===== src/rtl/hyperram_cmd_arbiter_pkg.sv =====
// Shared types and constants for the HyperRAM command arbiter.
//   arb_state_t : arbiter FSM state encoding
//   HR_DATA_W   : width of a HyperRAM write word
//   HR_RDATA_W  : width of the engine read-data word
package hyperram_pkg;

    localparam int unsigned HR_DATA_W  = 16;
    localparam int unsigned HR_RDATA_W = 32;

    typedef enum logic [1:0] {
        StIdle,
        StIssue,
        StWait,
        StGap
    } arb_state_t;

endpackage


===== src/rtl/hyperram_cmd_arbiter_if.sv =====
// Bundle of the requester-side and engine-side signals of the HyperRAM command arbiter.
//   slave  : arbiter view (takes requests and engine completion, drives grants/responses/command)
//   master : environment view (requesters plus the transaction engine)
// Requester signals are packed; requester i occupies slice i.
interface hyperram_cmd_arbiter_if #(
    parameter int unsigned NUM_REQ = 2,
    parameter int unsigned ADDR_W  = 32
) ();
    import hyperram_pkg::*;

    logic [NUM_REQ-1:0]           req;
    logic [NUM_REQ*ADDR_W-1:0]    req_addr;
    logic [NUM_REQ-1:0]           req_we;
    logic [NUM_REQ*HR_DATA_W-1:0] req_wdata;
    logic [NUM_REQ-1:0]           gnt;
    logic [NUM_REQ-1:0]           rsp_valid;
    logic [HR_RDATA_W-1:0]        rsp_rdata;
    logic                         rsp_err;

    logic                         eng_start;
    logic [ADDR_W-1:0]            eng_addr;
    logic                         eng_we;
    logic [HR_DATA_W-1:0]         eng_wdata;
    logic                         eng_done;
    logic [HR_RDATA_W-1:0]        eng_rdata;

    modport slave (
        input  req, req_addr, req_we, req_wdata, eng_done, eng_rdata,
        output gnt, rsp_valid, rsp_rdata, rsp_err, eng_start, eng_addr, eng_we, eng_wdata
    );

    modport master (
        output req, req_addr, req_we, req_wdata, eng_done, eng_rdata,
        input  gnt, rsp_valid, rsp_rdata, rsp_err, eng_start, eng_addr, eng_we, eng_wdata
    );

endinterface


===== src/rtl/hyperram_cmd_arbiter_rr_pick.sv =====
// Combinational round-robin selector.
//   i_req      : per-requester request levels
//   i_last_gnt : index of the most recently granted requester
//   o_valid    : at least one request is present
//   o_idx      : first requesting index scanning upward from i_last_gnt+1, wrapping
module rr_pick #(
    parameter int unsigned NUM_REQ = 2,
    localparam int unsigned IDX_W  = $clog2(NUM_REQ)
) (
    input  logic [NUM_REQ-1:0] i_req,
    input  logic [IDX_W-1:0]   i_last_gnt,
    output logic               o_valid,
    output logic [IDX_W-1:0]   o_idx
);

    logic [IDX_W-1:0] w_cand;

    always_comb begin
        o_valid = 1'b0;
        o_idx   = '0;
        w_cand  = '0;
        // Walk from farthest to nearest so the nearest requester after last_gnt is written last.
        for (int k = int'(NUM_REQ); k >= 1; k--) begin
            w_cand = IDX_W'((int'(i_last_gnt) + k) % int'(NUM_REQ));
            if (i_req[w_cand]) begin
                o_valid = 1'b1;
                o_idx   = w_cand;
            end
        end
    end

endmodule


===== src/rtl/hyperram_cmd_arbiter.sv =====
// Round-robin arbiter sharing one HyperRAM transaction engine between NUM_REQ requesters.
// Latches the winning command, pulses the engine start, waits for done or timeout, returns the
// response to the owner and enforces an idle gap before the next command.
//   clk, rst_n : clock, asynchronous active-low reset
//   bus        : requester and engine signals (slave modport)
//   o_busy     : high in every state except idle
// All outputs are registered.
module hyperram_cmd_arbiter
    import hyperram_pkg::*;
#(
    parameter int unsigned NUM_REQ        = 2,
    parameter int unsigned ADDR_W         = 32,
    parameter int unsigned GAP_CYCLES     = 4,
    parameter int unsigned TIMEOUT_CYCLES = 1024
) (
    input  logic                  clk,
    input  logic                  rst_n,
    hyperram_cmd_arbiter_if.slave bus,
    output logic                  o_busy
);

    localparam int unsigned      IDX_W     = $clog2(NUM_REQ);
    localparam int unsigned      TO_W      = $clog2(TIMEOUT_CYCLES);
    localparam logic [IDX_W-1:0] LAST_INIT = IDX_W'(NUM_REQ - 1);
    localparam logic [TO_W-1:0]  TO_LAST   = TO_W'(TIMEOUT_CYCLES - 1);
    localparam logic [7:0]       GAP_LAST  = 8'(GAP_CYCLES - 1);

    arb_state_t             r_state, w_state_nxt;
    logic [IDX_W-1:0]       r_last_gnt, w_last_gnt_nxt;
    logic [IDX_W-1:0]       r_owner, w_owner_nxt;
    logic [TO_W-1:0]        r_to_cnt, w_to_cnt_nxt;
    logic [7:0]             r_gap_cnt, w_gap_cnt_nxt;
    logic [NUM_REQ-1:0]     r_gnt, w_gnt_nxt;
    logic                   r_eng_start, w_eng_start_nxt;
    logic [ADDR_W-1:0]      r_eng_addr, w_eng_addr_nxt;
    logic                   r_eng_we, w_eng_we_nxt;
    logic [HR_DATA_W-1:0]   r_eng_wdata, w_eng_wdata_nxt;
    logic [NUM_REQ-1:0]     r_rsp_valid, w_rsp_valid_nxt;
    logic [HR_RDATA_W-1:0]  r_rsp_rdata, w_rsp_rdata_nxt;
    logic                   r_rsp_err, w_rsp_err_nxt;
    logic                   r_busy, w_busy_nxt;

    logic                   w_pick_valid;
    logic [IDX_W-1:0]       w_pick_idx;
    logic [ADDR_W-1:0]      w_addr_arr  [NUM_REQ];
    logic [HR_DATA_W-1:0]   w_wdata_arr [NUM_REQ];

    for (genvar g = 0; g < NUM_REQ; g++) begin : g_unpack
        assign w_addr_arr[g]  = bus.req_addr[g*ADDR_W +: ADDR_W];
        assign w_wdata_arr[g] = bus.req_wdata[g*HR_DATA_W +: HR_DATA_W];
    end

    rr_pick #(
        .NUM_REQ (NUM_REQ)
    ) u_rr_pick (
        .i_req      (bus.req),
        .i_last_gnt (r_last_gnt),
        .o_valid    (w_pick_valid),
        .o_idx      (w_pick_idx)
    );

    always_comb begin
        w_state_nxt     = r_state;
        w_last_gnt_nxt  = r_last_gnt;
        w_owner_nxt     = r_owner;
        w_to_cnt_nxt    = r_to_cnt;
        w_gap_cnt_nxt   = r_gap_cnt;
        w_gnt_nxt       = '0;
        w_eng_start_nxt = 1'b0;
        w_eng_addr_nxt  = r_eng_addr;
        w_eng_we_nxt    = r_eng_we;
        w_eng_wdata_nxt = r_eng_wdata;
        w_rsp_valid_nxt = '0;
        w_rsp_rdata_nxt = r_rsp_rdata;
        w_rsp_err_nxt   = r_rsp_err;

        case (r_state)
            StIdle: begin
                if (w_pick_valid) begin
                    w_owner_nxt             = w_pick_idx;
                    w_eng_addr_nxt          = w_addr_arr[w_pick_idx];
                    w_eng_we_nxt            = bus.req_we[w_pick_idx];
                    w_eng_wdata_nxt         = w_wdata_arr[w_pick_idx];
                    // Grant and start are registered so they appear during the ISSUE cycle.
                    w_gnt_nxt[w_pick_idx]   = 1'b1;
                    w_eng_start_nxt         = 1'b1;
                    w_state_nxt             = StIssue;
                end
            end
            StIssue: begin
                w_last_gnt_nxt = r_owner;
                w_to_cnt_nxt   = '0;
                w_state_nxt    = StWait;
            end
            StWait: begin
                // done is tested first so it wins a tie with the timeout.
                if (bus.eng_done) begin
                    w_rsp_rdata_nxt          = bus.eng_rdata;
                    w_rsp_err_nxt            = 1'b0;
                    w_rsp_valid_nxt[r_owner] = 1'b1;
                    w_gap_cnt_nxt            = '0;
                    w_state_nxt              = StGap;
                end else if (r_to_cnt == TO_LAST) begin
                    w_rsp_rdata_nxt          = '0;
                    w_rsp_err_nxt            = 1'b1;
                    w_rsp_valid_nxt[r_owner] = 1'b1;
                    w_gap_cnt_nxt            = '0;
                    w_state_nxt              = StGap;
                end else if (r_to_cnt != '1) begin
                    w_to_cnt_nxt = r_to_cnt + 1'b1;
                end
            end
            StGap: begin
                if (r_gap_cnt == GAP_LAST) begin
                    w_state_nxt = StIdle;
                end else if (r_gap_cnt != 8'hFF) begin
                    w_gap_cnt_nxt = r_gap_cnt + 8'd1;
                end
            end
            default: begin
                w_state_nxt = StIdle;
            end
        endcase

        w_busy_nxt = (w_state_nxt != StIdle);
    end

    always_ff @(posedge clk or negedge rst_n) begin
        if (!rst_n) begin
            r_state     <= StIdle;
            r_last_gnt  <= LAST_INIT;
            r_owner     <= '0;
            r_to_cnt    <= '0;
            r_gap_cnt   <= '0;
            r_gnt       <= '0;
            r_eng_start <= 1'b0;
            r_eng_addr  <= '0;
            r_eng_we    <= 1'b0;
            r_eng_wdata <= '0;
            r_rsp_valid <= '0;
            r_rsp_rdata <= '0;
            r_rsp_err   <= 1'b0;
            r_busy      <= 1'b0;
        end else begin
            r_state     <= w_state_nxt;
            r_last_gnt  <= w_last_gnt_nxt;
            r_owner     <= w_owner_nxt;
            r_to_cnt    <= w_to_cnt_nxt;
            r_gap_cnt   <= w_gap_cnt_nxt;
            r_gnt       <= w_gnt_nxt;
            r_eng_start <= w_eng_start_nxt;
            r_eng_addr  <= w_eng_addr_nxt;
            r_eng_we    <= w_eng_we_nxt;
            r_eng_wdata <= w_eng_wdata_nxt;
            r_rsp_valid <= w_rsp_valid_nxt;
            r_rsp_rdata <= w_rsp_rdata_nxt;
            r_rsp_err   <= w_rsp_err_nxt;
            r_busy      <= w_busy_nxt;
        end
    end

    assign bus.gnt       = r_gnt;
    assign bus.eng_start = r_eng_start;
    assign bus.eng_addr  = r_eng_addr;
    assign bus.eng_we    = r_eng_we;
    assign bus.eng_wdata = r_eng_wdata;
    assign bus.rsp_valid = r_rsp_valid;
    assign bus.rsp_rdata = r_rsp_rdata;
    assign bus.rsp_err   = r_rsp_err;
    assign o_busy        = r_busy;

endmodule


===== src/flat_wrapper.sv =====
// flat-port wrapper written by rule: the top's interface ports become plain ports
module hyperram_cmd_arbiter_flat import hyperram_pkg::*;
#(
    parameter int unsigned NUM_REQ        = 2,
    parameter int unsigned ADDR_W         = 32,
    parameter int unsigned GAP_CYCLES     = 4,
    parameter int unsigned TIMEOUT_CYCLES = 1024
)
  (clk, rst_n, o_busy, bus_req, bus_req_addr, bus_req_we, bus_req_wdata, bus_eng_done, bus_eng_rdata, bus_gnt, bus_rsp_valid, bus_rsp_rdata, bus_rsp_err, bus_eng_start, bus_eng_addr, bus_eng_we, bus_eng_wdata);
  hyperram_cmd_arbiter_if #(.NUM_REQ(NUM_REQ), .ADDR_W(ADDR_W)) bus_i ();
  input  logic clk;
  input  logic rst_n;
  output logic o_busy;
  input wire logic [$bits(bus_i.req)-1:0] bus_req;
  input wire logic [$bits(bus_i.req_addr)-1:0] bus_req_addr;
  input wire logic [$bits(bus_i.req_we)-1:0] bus_req_we;
  input wire logic [$bits(bus_i.req_wdata)-1:0] bus_req_wdata;
  input wire logic [$bits(bus_i.eng_done)-1:0] bus_eng_done;
  input wire logic [$bits(bus_i.eng_rdata)-1:0] bus_eng_rdata;
  output wire logic [$bits(bus_i.gnt)-1:0] bus_gnt;
  output wire logic [$bits(bus_i.rsp_valid)-1:0] bus_rsp_valid;
  output wire logic [$bits(bus_i.rsp_rdata)-1:0] bus_rsp_rdata;
  output wire logic [$bits(bus_i.rsp_err)-1:0] bus_rsp_err;
  output wire logic [$bits(bus_i.eng_start)-1:0] bus_eng_start;
  output wire logic [$bits(bus_i.eng_addr)-1:0] bus_eng_addr;
  output wire logic [$bits(bus_i.eng_we)-1:0] bus_eng_we;
  output wire logic [$bits(bus_i.eng_wdata)-1:0] bus_eng_wdata;
  assign bus_i.req = bus_req;
  assign bus_i.req_addr = bus_req_addr;
  assign bus_i.req_we = bus_req_we;
  assign bus_i.req_wdata = bus_req_wdata;
  assign bus_i.eng_done = bus_eng_done;
  assign bus_i.eng_rdata = bus_eng_rdata;
  assign bus_gnt = bus_i.gnt;
  assign bus_rsp_valid = bus_i.rsp_valid;
  assign bus_rsp_rdata = bus_i.rsp_rdata;
  assign bus_rsp_err = bus_i.rsp_err;
  assign bus_eng_start = bus_i.eng_start;
  assign bus_eng_addr = bus_i.eng_addr;
  assign bus_eng_we = bus_i.eng_we;
  assign bus_eng_wdata = bus_i.eng_wdata;
  hyperram_cmd_arbiter #(.NUM_REQ(NUM_REQ), .ADDR_W(ADDR_W), .GAP_CYCLES(GAP_CYCLES), .TIMEOUT_CYCLES(TIMEOUT_CYCLES)) u_core (.clk(clk), .rst_n(rst_n), .bus(bus_i), .o_busy(o_busy));
endmodule

===== config.mk =====
export PLATFORM = asap7
export DESIGN_NAME = hyperram_cmd_arbiter_flat
export DESIGN_NICKNAME = d
export VERILOG_FILES = /design/src/rtl/hyperram_cmd_arbiter_pkg.sv /design/src/rtl/hyperram_cmd_arbiter_if.sv /design/src/rtl/hyperram_cmd_arbiter_rr_pick.sv /design/src/rtl/hyperram_cmd_arbiter.sv /design/src/flat_wrapper.sv
export SDC_FILE = /design/constraint.sdc
export NUM_CORES = 1
export LEC_CHECK = 0
export BUFFER_PORTS_ARGS = -buffer_cell BUFx2_ASAP7_75t_R
export CAP_MARGIN = 40
export CORE_UTILIZATION = 55
export CORNER = WC
export CTS_CLUSTER_DIAMETER = 20
export DETAILED_ROUTE_END_ITERATION = 7
export PLACE_DENSITY_LB_ADDON = 0.05
export REMOVE_ABC_BUFFERS = 1
export SLEW_MARGIN = 20
export SYNTH_ARGS = -nofsm -noshare
export SYNTH_HDL_FRONTEND = slang
export SYNTH_SLANG_ARGS = --single-unit

===== constraint.sdc =====
# times in ps, capacitances in fF
create_clock -name clk -period 1214 [get_ports clk]
set_input_delay 242.8 -clock clk [delete_from_list [all_inputs] [get_ports clk]]
set_output_delay 242.8 -clock clk [all_outputs]
set_load 5 [all_outputs]

==> out/metrics.cfg, run 1 <==
[global_route]
grt_pass1_wl_um = 2577
overflow = 0
grt_start_max_net_pins = 62
grt_pass1_vias = 5517
grt_use_total = 0.1086

[placement]
gp_congestion = 0.5560
dp_hpwl_um = 1280
place_ws_ps = 503.7
port_buffers = 222
place_area_um2 = 92.98

[sta]
period_minus_slack_ps = 604.2
fin_tns_setup_ps = 0
fmax_mhz = 1655
grt_setup_unrepaired = false
post-route-period-util = 0.4977
finClkSkew_ps = 7.319
fin_ws_ps = 609.8
final-setup-viol-count = 0
final-hold-violation-count = 0
maxSlewHeadroom = 0.2749
drv_slew = 0
worst_slew_pin_slew_ps = 232.0

[worst_setup_path]
startpoint = bus_eng_done
cp_slowest_cell = AOI211x1
criticalPathCategory = input pin to flop
worstPathRequired_ps = 1281
crit_fanout = 34
critical_path_buf_inv_count = 4
cp_cell_sequence = BUFx2, INVx1, AND3x1, AOI211x1, BUFx3, BUFx3, NAND3x1, AO32x1
cp_common_cell = BUFx3
endpoint_kind = flop
cp.arrival_ps = 672
startpoint_type = input pin
crit_family = buffers and inverters
rr_startpoint = u_core.r_state[0]
max_stage_delay_ps = 76

[detailed_routing]
drt-pass1-iter-count = 4
ant_nets = 0
m4_length_um = 269
vias_per_cell = 6.788
dr_total_vias = 5695
avgRoutedWirePerCell_um = 1.983
drt-m2-wl_um = 532
dr_wl_m3_um = 735
drtIter0Drc = 199
dr.max_layer_used = M5
drc = 0
wirelength_um = 1664

[floorplan]
initial_core_util = 0.5663
fp-row-count = 42
die_x_um = 13.64
coreArea_um2 = 131.7
ios = 223
fp.dieArea_um2 = 186.1
die_y_um = 13.64

[power]
p_sw_w = 0.0001600
p_comb_frac = 0.522
p_clk_frac = 0.111
p_per_area_mw_per_mm2 = 4022
p_total_w = 0.0003842
p_sw_frac = 0.4166
p_leak_nw = 845.6
ir_worst_vdd_mv = 1.735
seqPwrFrac = 0.366
p_int_w = 0.0002233

[synthesis]
synthCells = 465
synth_top_area_share = 0.5592
yosys-top-cells-count = DFFASRHQNx1, INVx1, BUFx2
synth_area_leader_cell = DFFASRHQNx1
synth_seq_cells = 110
synth_area_leaders = DFFASRHQNx1, AO222x2, INVx1, AO32x1, BUFx2
syn_area_um2 = 74.56
synth_area_per_cell_um2 = 0.1603
synthDistinctLibCells = 36
async_flop_share = 1.000
ys.warnings.count = 1
synth.most_common_cell = DFFASRHQNx1
synth-seq-area-share = 0.5592
ys.flop_type = DFFASRHQNx1

[clock_tree]
post_cts.repair.setup_buffers = 0
clk_latency_ps = 96
cts_sinks = 110
clockBufferDepth = 2
cts-root-buf = BUFx4
clkTransAtPathRegs_ps = 44
htreeDepth = 3
cts_buffers = 9
cts_tree = done
ctsHoldBuffers = 0
ctsResizeCount = 0

[min_path]
hp-start = u_core.r_to_cnt[9]
hold_path_class = flop to flop

[status]
run_status = finished clean

[run]
cap_violations = 0

[cells_and_area]
stdcell_area_um2 = 95.51
antenna_cells_inserted = 0
area_delta_synth_final_pct = 28.10
layout-drive-gt1-share = 0.4318
final_nets = 885

==> state kept, by name (all words and copies together) (netlist names), 2 cells and up <==
| signal | count |
|---|---|
| u_core.bus.eng_addr | 32 |
| u_core.bus.eng_wdata | 16 |
| u_core.bus.gnt | 2 |
| u_core.bus.rsp_rdata | 32 |
| u_core.bus.rsp_valid | 2 |
| u_core.r_gap_cnt | 8 |
| u_core.r_state | 2 |
| u_core.r_to_cnt | 10 |
==> cells in the final DEF, fill, tap and decap left out, types with 9 or more instances in the layout <==
master / Yosys / routed
NAND2x1: 11 / 11
NOR2x1: 11 / 11
AO32x1: 36 / 36
BUFx4: 0 / 10
INVx1: 104 / 104
TIEHIx1: 1 / 110
BUFx2: 54 / 223
DFFASRHQNx1: 110 / 110
OR3x1: 9 / 9
OA21x2: 9 / 9
AO222x2: 49 / 49
==> final timing paths <==
check,endpoint,slack (ps),cells past startpoint
worst min register to register,u_core.r_to_cnt[9],82,1
min in group asynchronous,u_core.r_gap_cnt[3],176,1
worst max register to register,u_core.bus.eng_addr[29],640,8
max in group asynchronous,u_core.r_last_gnt,776,2
worst min-delay path,u_core.r_to_cnt[9],82,1
worst max-delay path,u_core.r_gap_cnt[5],610,8
==> power groups by stage <==
stage | Sequential, W | Combinational, W | Clock [W]
4_1_cts | 0.000141 | 0.000199 | 0.0000431
3_5_place_dp | 0.000143 | 0.000199 | 0
5_1_grt | 0.000143 | 0.000209 | 0.0000452
3_3_place_gp | 0.000143 | 0.000197 | 0
6_report | 0.000141 | 0.000201 | 0.0000427
2_1_floorplan | 0.000141 | 0.000146 | 0
==> metrics by stage <==
| step | cells | hold slack (ps) | util |
|---|---|---|---|
| after CTS | 833 | 82.57 | 0.7188 |
| after detailed placement | 817 | 83.45 | 0.7062 |
| after floorplan | 508 | 79.63 | - |
| after global routing | 839 | 85.14 | 0.7255 |
| after global placement | 817 | 82.09 | 0.7062 |
| final | 839 | 82.44 | 0.7255 |
==> logic make-up after synthesis <==
family,Yosys count,synth area share
DFF,110,0.5592
AOI/OAI and AO/OA,119,0.2245
buffers and inverters,171,0.1322
other,1,0.0005866
and+or+nand+nor,64,0.08350
==> final cells by class <==
type | instances | area (um2)
clock inverters | 5 | 0.3937
flip-flops and latches | 110 | 41.70
multi-input cells | 183 | 22.96
fillers | 684 | 36.14
repair buffers | 231 | 17.32
well taps | 84 | 2.449
clock buffers | 11 | 1.268
tie cells | 110 | 4.811
inverters | 105 | 4.607
==> routing by layer <==
metal / GRT usage / vias to the layer above
M1: - / 2073
M2: 0.2291 / 3035
M3: 0.1977 / 479
M4: 0.06320 / 108
M5: 0.05279 / 0
M6: 0 / 0
M7: 0 / -
(Power assumes the default switching activity.)
==> run 2: changes to the inputs <==
- ABC_AREA: default -> 1
- CORE_UTILIZATION: 55 -> 51
- clock period: 1214 -> 590 ps (I/O delays scaled with it)
==> run 2 against run 1 <==
Against the previous run:
- clock power grew 100%
- combinational power grew 120%
- wire length grew 6.5%
- sequential power grew 130%
- die area grew 12%
- global-route usage shrank 0.28 points
- non-clock buffer count shrank 2
- clock-buffer cell count grew 1
==> out/metrics.cfg, run 2 <==
[status]
run_status = finished clean

[floorplan]
fp.dieArea_um2 = 208.2  ; +12%
coreArea_um2 = 150.2  ; +14%
ios = 223  ; unchanged
die_x_um = 14.43  ; +5.8%
die_y_um = 14.43  ; +5.8%
fp-row-count = 45  ; +7.1%
initial_core_util = 0.5243  ; -0.04203

[global_route]
grt_start_max_net_pins = 55  ; -11%
grt_pass1_vias = 5822  ; +5.5%
grt_use_total = 0.1058  ; -0.002832
grt_pass1_wl_um = 2815  ; +9.2%
overflow = 0  ; unchanged

[worst_setup_path]
endpoint_kind = flop
crit_cells = 7  ; -1
cp_slowest_cell = DFFASRHQNx1
worstPathRequired_ps = 652  ; -630 ps
crit_fanout = 33  ; -2.9%
cp_cell_sequence = NOR2x2, NAND2x2, NOR2x2, AOI21x1, NOR2x2, AND2x4, OAI21x1
max_stage_delay_ps = 124  ; +48 ps
cp_common_cell = NOR2x2
startpoint_type = flop
critical_path_buf_inv_count = 0  ; -4
cp.arrival_ps = 566  ; -106 ps
reg2regPathDepth = 7  ; -1
crit_family = simple AND/OR/NAND/NOR gates
criticalPathCategory = flop to flop

[cells_and_area]
final_common_cell = BUFx2
area_delta_synth_final_pct = 30.15
most-common-layout-cells = BUFx2, INVx1, DFFASRHQNx1, TIEHIx1, NOR2x1
final_nets = 989  ; +12%
layout-drive-gt1-share = 0.3182  ; -0.1136
stdcell_area_um2 = 102.5  ; +7.3%
post-route-util = 0.6824  ; -0.04308
antenna_cells_inserted = 0  ; unchanged

[sta]
fin_hold_ws_ps = 39.14  ; -43.30 ps
fmax_mhz = 1982
maxSlewHeadroom = 0.2501  ; -0.02483
fin_ws_ps = 85.54  ; -524.2 ps
worst_slew_pin_slew_ps = 240.0  ; +7.946 ps
drv_slew = 0  ; unchanged
final-hold-violation-count = 0  ; unchanged
final-setup-viol-count = 0  ; unchanged
period_minus_slack_ps = 504.5
post-route-period-util = 0.8550
finClkSkew_ps = 6.723  ; -0.5959 ps
grt_setup_unrepaired = false

[clock_tree]
clockBufferDepth = 2  ; unchanged
cts_tree = done
ctsHoldBuffers = 0  ; unchanged
cts_sinks = 110  ; unchanged
clkTransAtPathRegs_ps = 44  ; about the same
post_cts.repair.setup_buffers = 0  ; unchanged
clk_latency_ps = 95  ; about the same
htreeDepth = 3  ; unchanged
cts_buffers = 9  ; unchanged
cts-root-buf = BUFx4
ctsResizeCount = 0  ; unchanged

[detailed_routing]
drtIter0Drc = 282  ; +42%
vias_per_cell = 6.233  ; -8.2%
drt-pass1-iter-count = 4  ; unchanged
dr_total_vias = 5909  ; +3.8%
ant_nets = 0  ; unchanged
drc = 0  ; unchanged
wirelength_um = 1772  ; +6.5%
avgRoutedWirePerCell_um = 1.869  ; -5.8%

[placement]
place_area_um2 = 101.0  ; +8.6%
port_buffers = 222  ; unchanged
dp_hpwl_um = 1390  ; +8.6%
place_ws_ps = 94.35  ; -409.4 ps
gp_congestion = 0.5831  ; +4.9%

[synthesis]
synth_area_leaders = DFFASRHQNx1, AO221x1, NOR2x1, INVx1, NAND2x1
synth.most_common_cell = INVx1
synth-seq-area-share = 0.5293  ; -0.02991
synth_top_area_share = 0.5293  ; -0.02991
syn_area_um2 = 78.78  ; +5.7%
ys.warnings.count = 1  ; unchanged
ys.flop_type = DFFASRHQNx1
synth_area_per_cell_um2 = 0.1492  ; -7.0%
synth_seq_cells = 110  ; unchanged
synthDistinctLibCells = 25  ; -31%
yosys-top-cells-count = INVx1, DFFASRHQNx1, NOR2x1
synth_area_leader_cell = DFFASRHQNx1
async_flop_share = 1.000  ; unchanged
synthCells = 528  ; +14%

[power]
p_leak_nw = 907.2  ; +7.3%
ir_worst_vdd_mv = 2.439  ; +41%
p_per_area_mw_per_mm2 = 8206  ; +100%

[run]
cap_violations = 0  ; unchanged

[min_path]
hold_path_class = input pin to asynchronous set/reset pin

## run 2: cell types whose count changed after synthesis, sizes merged, moves of 6 or more
cell / previous run / this run
NOR2: 12 / 73
AO221: 0 / 49
AO222: 49 / 0
BUF: 66 / 23
NAND2: 11 / 54
AO32: 36 / 0
OAI21: 4 / 36
INV: 105 / 121
OR2: 6 / 0
OR3: 10 / 4
## run 2: layout make-up
cell class / count / area (um2)
clock inverter: 3 / 0.2333
multi-input combinational: 273 / 29.45
tap: 90 / 2.624
clock buffer: 12 / 1.341
sequential: 110 / 41.70
inverter: 121 / 5.322
timing repair buffer: 229 / 17.04
fill: 819 / 47.72
tie: 110 / 4.811
## run 2: worst paths after layout
check	from	to	slack (ps)
max	u_core.r_to_cnt[0]	u_core.bus.rsp_rdata[4]	86
min	rst_n	u_core.bus.rsp_rdata[18]	39
max reg2reg	u_core.r_to_cnt[0]	u_core.bus.rsp_rdata[4]	86
min reg2reg	u_core.bus.rsp_rdata[12]	u_core.bus.rsp_rdata[12]	81
max in group asynchronous	rst_n	u_core.bus.rsp_rdata[27]	384
min in group clk	bus_eng_rdata[12]	u_core.bus.rsp_rdata[12]	47
## run 2: cell families (layout without fill, tap and decap cells)
family	count (synthesis)	in the layout	synth area share
flip-flops	110	110	0.5293
other	1	110	0.0005552
AO/OA/AOI/OAI	115	115	0.1829
buffers and inverters	144	365	0.09624
AND/OR/NAND/NOR	158	158	0.1910
## run 2: stage by stage
stage | cells | setup TNS (ps) | power, W
3_5_place_dp | 933 | 0 | 0.0007623
6_report | 948 | 0 | 0.0008414
4_1_cts | 948 | 0 | 0.0008465
3_3_place_gp | 933 | 0 | 0.0007577
5_1_grt | 948 | 0 | 0.0008742
2_1_floorplan | 614 | -5434 | 0.0006442
## run 2: power breakdown
| part | leakage [nW] | internal [W] | switching (W) |
|---|---|---|---|
| Clock | 25.9 | 0.0000336 | 0.0000516 |
| Sequential | 245 | 0.000260 | 0.0000574 |
| Combinational | 637 | 0.000168 | 0.000270 |
| Total | 907 | 0.000462 | 0.000379 |
## run 2: worst register-to-register path, stage delays in order (launching register included)
cell,delay [ps]
DFFASRHQNx1,124
NOR2x2,49
NAND2x2,42
NOR2x2,33
AOI21x1,47
NOR2x2,53
AND2x4,79
OAI21x1,45
## run 2: per-layer routing
metal	up-vias	GRT usage	wire, um
M1	2218	-	-
M2	3091	0.2280	594
M3	485	0.1910	784
M4	115	0.05413	267
M5	0	0.05462	126
M6	0	0	0
M7	-	0	0
==> run 3: changes to the inputs <==
- BUFFER_PORTS_ARGS: -buffer_cell BUFx2_ASAP7_75t_R -> default
- CAP_MARGIN: 40 -> default
- CORE_UTILIZATION: 51 -> 63
- DONT_BUFFER_PORTS: default -> 1
- TNS_END_PERCENT: default -> 1
==> run 3 against run 2 <==
Against the previous run:
- final area shrank 16%
- largest power group unchanged
- clock skew grew 0.46 ps
- core utilization rose by 1.7 points
- non-clock buffer count is 223 lower
==> out/metrics.cfg, run 3 (synthesis gave the netlist of run 2 again) <==
[status]
run_status = finished clean

[floorplan]
coreArea_um2 = 123.1  ; -18%
die_x_um = 13.18  ; -8.6%
initial_core_util = 0.6397  ; +0.1154
ios = 223  ; unchanged
fp-row-count = 41  ; -8.9%
die_y_um = 13.18  ; -8.6%
fp.dieArea_um2 = 173.8  ; -17%

[worst_setup_path]
crit_end = u_core.bus.rsp_rdata[12]
reg2regPathDepth = 7  ; unchanged
cp_common_cell = NOR2x2
worstPathRequired_ps = 653  ; about the same
cp_cell_sequence = NOR2x2, NAND2x2, NOR2x2, AOI21x1, NOR2x2, AND2x4, OAI21x1
startpoint_type = flop
max_stage_delay_ps = 124  ; about the same
rr_startpoint = u_core.r_to_cnt[0]
cp.arrival_ps = 566  ; about the same
cp_slowest_cell = DFFASRHQNx1
startpoint = u_core.r_to_cnt[0]
r2r_end = u_core.bus.rsp_rdata[12]
crit_fanout = 33  ; unchanged
endpoint_kind = flop
rrSetupSlack_ps = 87  ; +2 ps
criticalPathCategory = flop to flop

[clock_tree]
clk_latency_ps = 97  ; about the same
htreeDepth = 3  ; unchanged
cts_sinks = 110  ; unchanged
cts-root-buf = BUFx4
ctsHoldBuffers = 1  ; +1
post_cts.repair.setup_buffers = 0  ; unchanged
clockBufferDepth = 2  ; unchanged
clkTransAtPathRegs_ps = 44  ; about the same
cts_tree = done
cts_buffers = 9  ; unchanged

[global_route]
overflow = 0  ; unchanged
grt_pass1_vias = 4814  ; -17%
grt_pass1_wl_um = 2444  ; -13%
grt_use_total = 0.1088  ; +0.002981
grt_start_max_net_pins = 111  ; +100%

[cells_and_area]
area_delta_synth_final_pct = 9.365
final_nets = 766  ; -23%
most-common-layout-cells = INVx1, DFFASRHQNx1, TIEHIx1, NOR2x1, NAND2x1
layoutNonFillerInstCount = 718  ; -24%
layout-drive-gt1-share = 0.08019  ; -0.2380
final_common_cell = INVx1
stdcell_area_um2 = 86.15  ; -16%
antenna_cells_inserted = 0  ; unchanged

[sta]
period_minus_slack_ps = 502.9  ; -1.533 ps
fin_tns_setup_ps = 0  ; unchanged
grt_setup_unrepaired = false
final-hold-violation-count = 0  ; unchanged
post-route-period-util = 0.8524  ; -0.002598
drv_slew = 0  ; unchanged
final-setup-viol-count = 0  ; unchanged
maxSlewHeadroom = 0.2243  ; -0.02583
fmax_mhz = 1988  ; +0.30%
finClkSkew_ps = 7.185  ; +0.4622 ps
worst_slew_pin_slew_ps = 248.2  ; +8.267 ps

[power]
p_sw_frac = 0.4700  ; +0.01972
seqPwrFrac = 0.411  ; +0.033
p_clk_frac = 0.124  ; +0.023
p_comb_frac = 0.465  ; -0.056
p_sw_w = 0.0003645  ; -3.8%
p_int_w = 0.0004104  ; -11%
p_leak_nw = 665.6  ; -27%
ir_worst_vdd_mv = 4.346  ; +78%
p_per_area_mw_per_mm2 = 9002  ; +9.7%

[detailed_routing]
avgRoutedWirePerCell_um = 2.164  ; +16%
dr_wl_m3_um = 666  ; -15%
ant_nets = 0  ; unchanged
dr.max_layer_used = M5
m4_length_um = 263  ; -1.5%
dr_total_vias = 5057  ; -14%
drtIter0Drc = 233  ; -17%
drc = 0  ; unchanged
drt-pass1-iter-count = 4  ; unchanged
drt-m2-wl_um = 498  ; -16%
wirelength_um = 1554  ; -12%
vias_per_cell = 7.043  ; +13%

[placement]
dp_hpwl_um = 1193  ; -14%
dp.cells = 701  ; -25%
place_area_um2 = 84.05  ; -17%
gp_congestion = 0.5587  ; -4.2%
port_buffers = 0  ; -100%

[run]
cap_violations = 0  ; unchanged

[min_path]
hold_path_class = input pin to flop

-- run 3: cell count changes in the layout (fill, tap and decap cells not counted) --
cell / delta
BUFx6f: -3
BUFx8: +3
INVx4: -1
INVx6: +2
BUFx4: -1
BUFx5: -2
INVx3: -1
BUFx2: -219
-- run 3: final cells by class --
| class | count | area (um2) |
|---|---|---|
| Tie cell | 110 | 4.811 |
| Timing Repair Buffer | 6 | 0.5540 |
| Fill cell | 661 | 36.99 |
| Multi-Input combinational cell | 273 | 29.45 |
| Inverter | 121 | 5.322 |
| Sequential cell | 110 | 41.70 |
| Clock buffer | 13 | 1.618 |
| Clock inverter | 3 | 0.3062 |
| Tap cell | 82 | 2.391 |
-- run 3: critical path: cells and delay by family (launching register included) --
| kind | cells | cell delay [ps] |
|---|---|---|
| DFF | 1 | 124 |
| AOI/OAI and AO/OA | 2 | 79 |
| and+or+nand+nor | 5 | 254 |
-- run 3: metal layers --
metal / track usage / vias to the layer above
M1: - / 1773
M7: 0 / -
M2: 0.2394 / 2671
M5: 0.06396 / 0
M3: 0.1844 / 503
M6: 0 / 0
M4: 0.06237 / 110
-- run 3: how the worst min path moves through the flow --
stage	startpoint	endpoint	slack, ps	cells past startpoint
after floorplan	rst_n	u_core.r_last_gnt	75	0
after global placement	u_core.bus.rsp_rdata[5]	u_core.bus.rsp_rdata[5]	82	1
after detailed placement	u_core.bus.rsp_rdata[13]	u_core.bus.rsp_rdata[13]	82	1
after CTS	bus_eng_rdata[3]	u_core.bus.rsp_rdata[3]	14	2
after global routing	bus_eng_rdata[4]	u_core.bus.rsp_rdata[4]	8	2
final	bus_eng_rdata[6]	u_core.bus.rsp_rdata[6]	18	2
-- run 3: power groups by stage --
| stage | sequential [W] | clock (W) | combinational [W] |
|---|---|---|---|
| after floorplan | 0.000314 | 0 | 0.000331 |
| after global placement | 0.000321 | 0 | 0.000353 |
| after detailed placement | 0.000322 | 0 | 0.000359 |
| after CTS | 0.000318 | 0.0000981 | 0.000362 |
| after global routing | 0.000323 | 0.000103 | 0.000377 |
| final | 0.000319 | 0.0000965 | 0.000360 |
-- run 3: through the flow --
| stage | hold slack (ps) | power [W] | setup WS, ps | util |
|---|---|---|---|---|
| CTS | 14.49 | 0.0007788 | 87.09 | 0.6996 |
| global placement | 82.07 | 0.0006743 | 108.1 | 0.6826 |
| floorplan | 75.16 | 0.0006442 | -107.8 | - |
| detailed placement | 82.01 | 0.0006807 | 94.13 | 0.6826 |
| finish | 18.37 | 0.0007755 | 87.08 | 0.6996 |
| global route | 7.924 | 0.0008036 | 61.26 | 0.6996 |
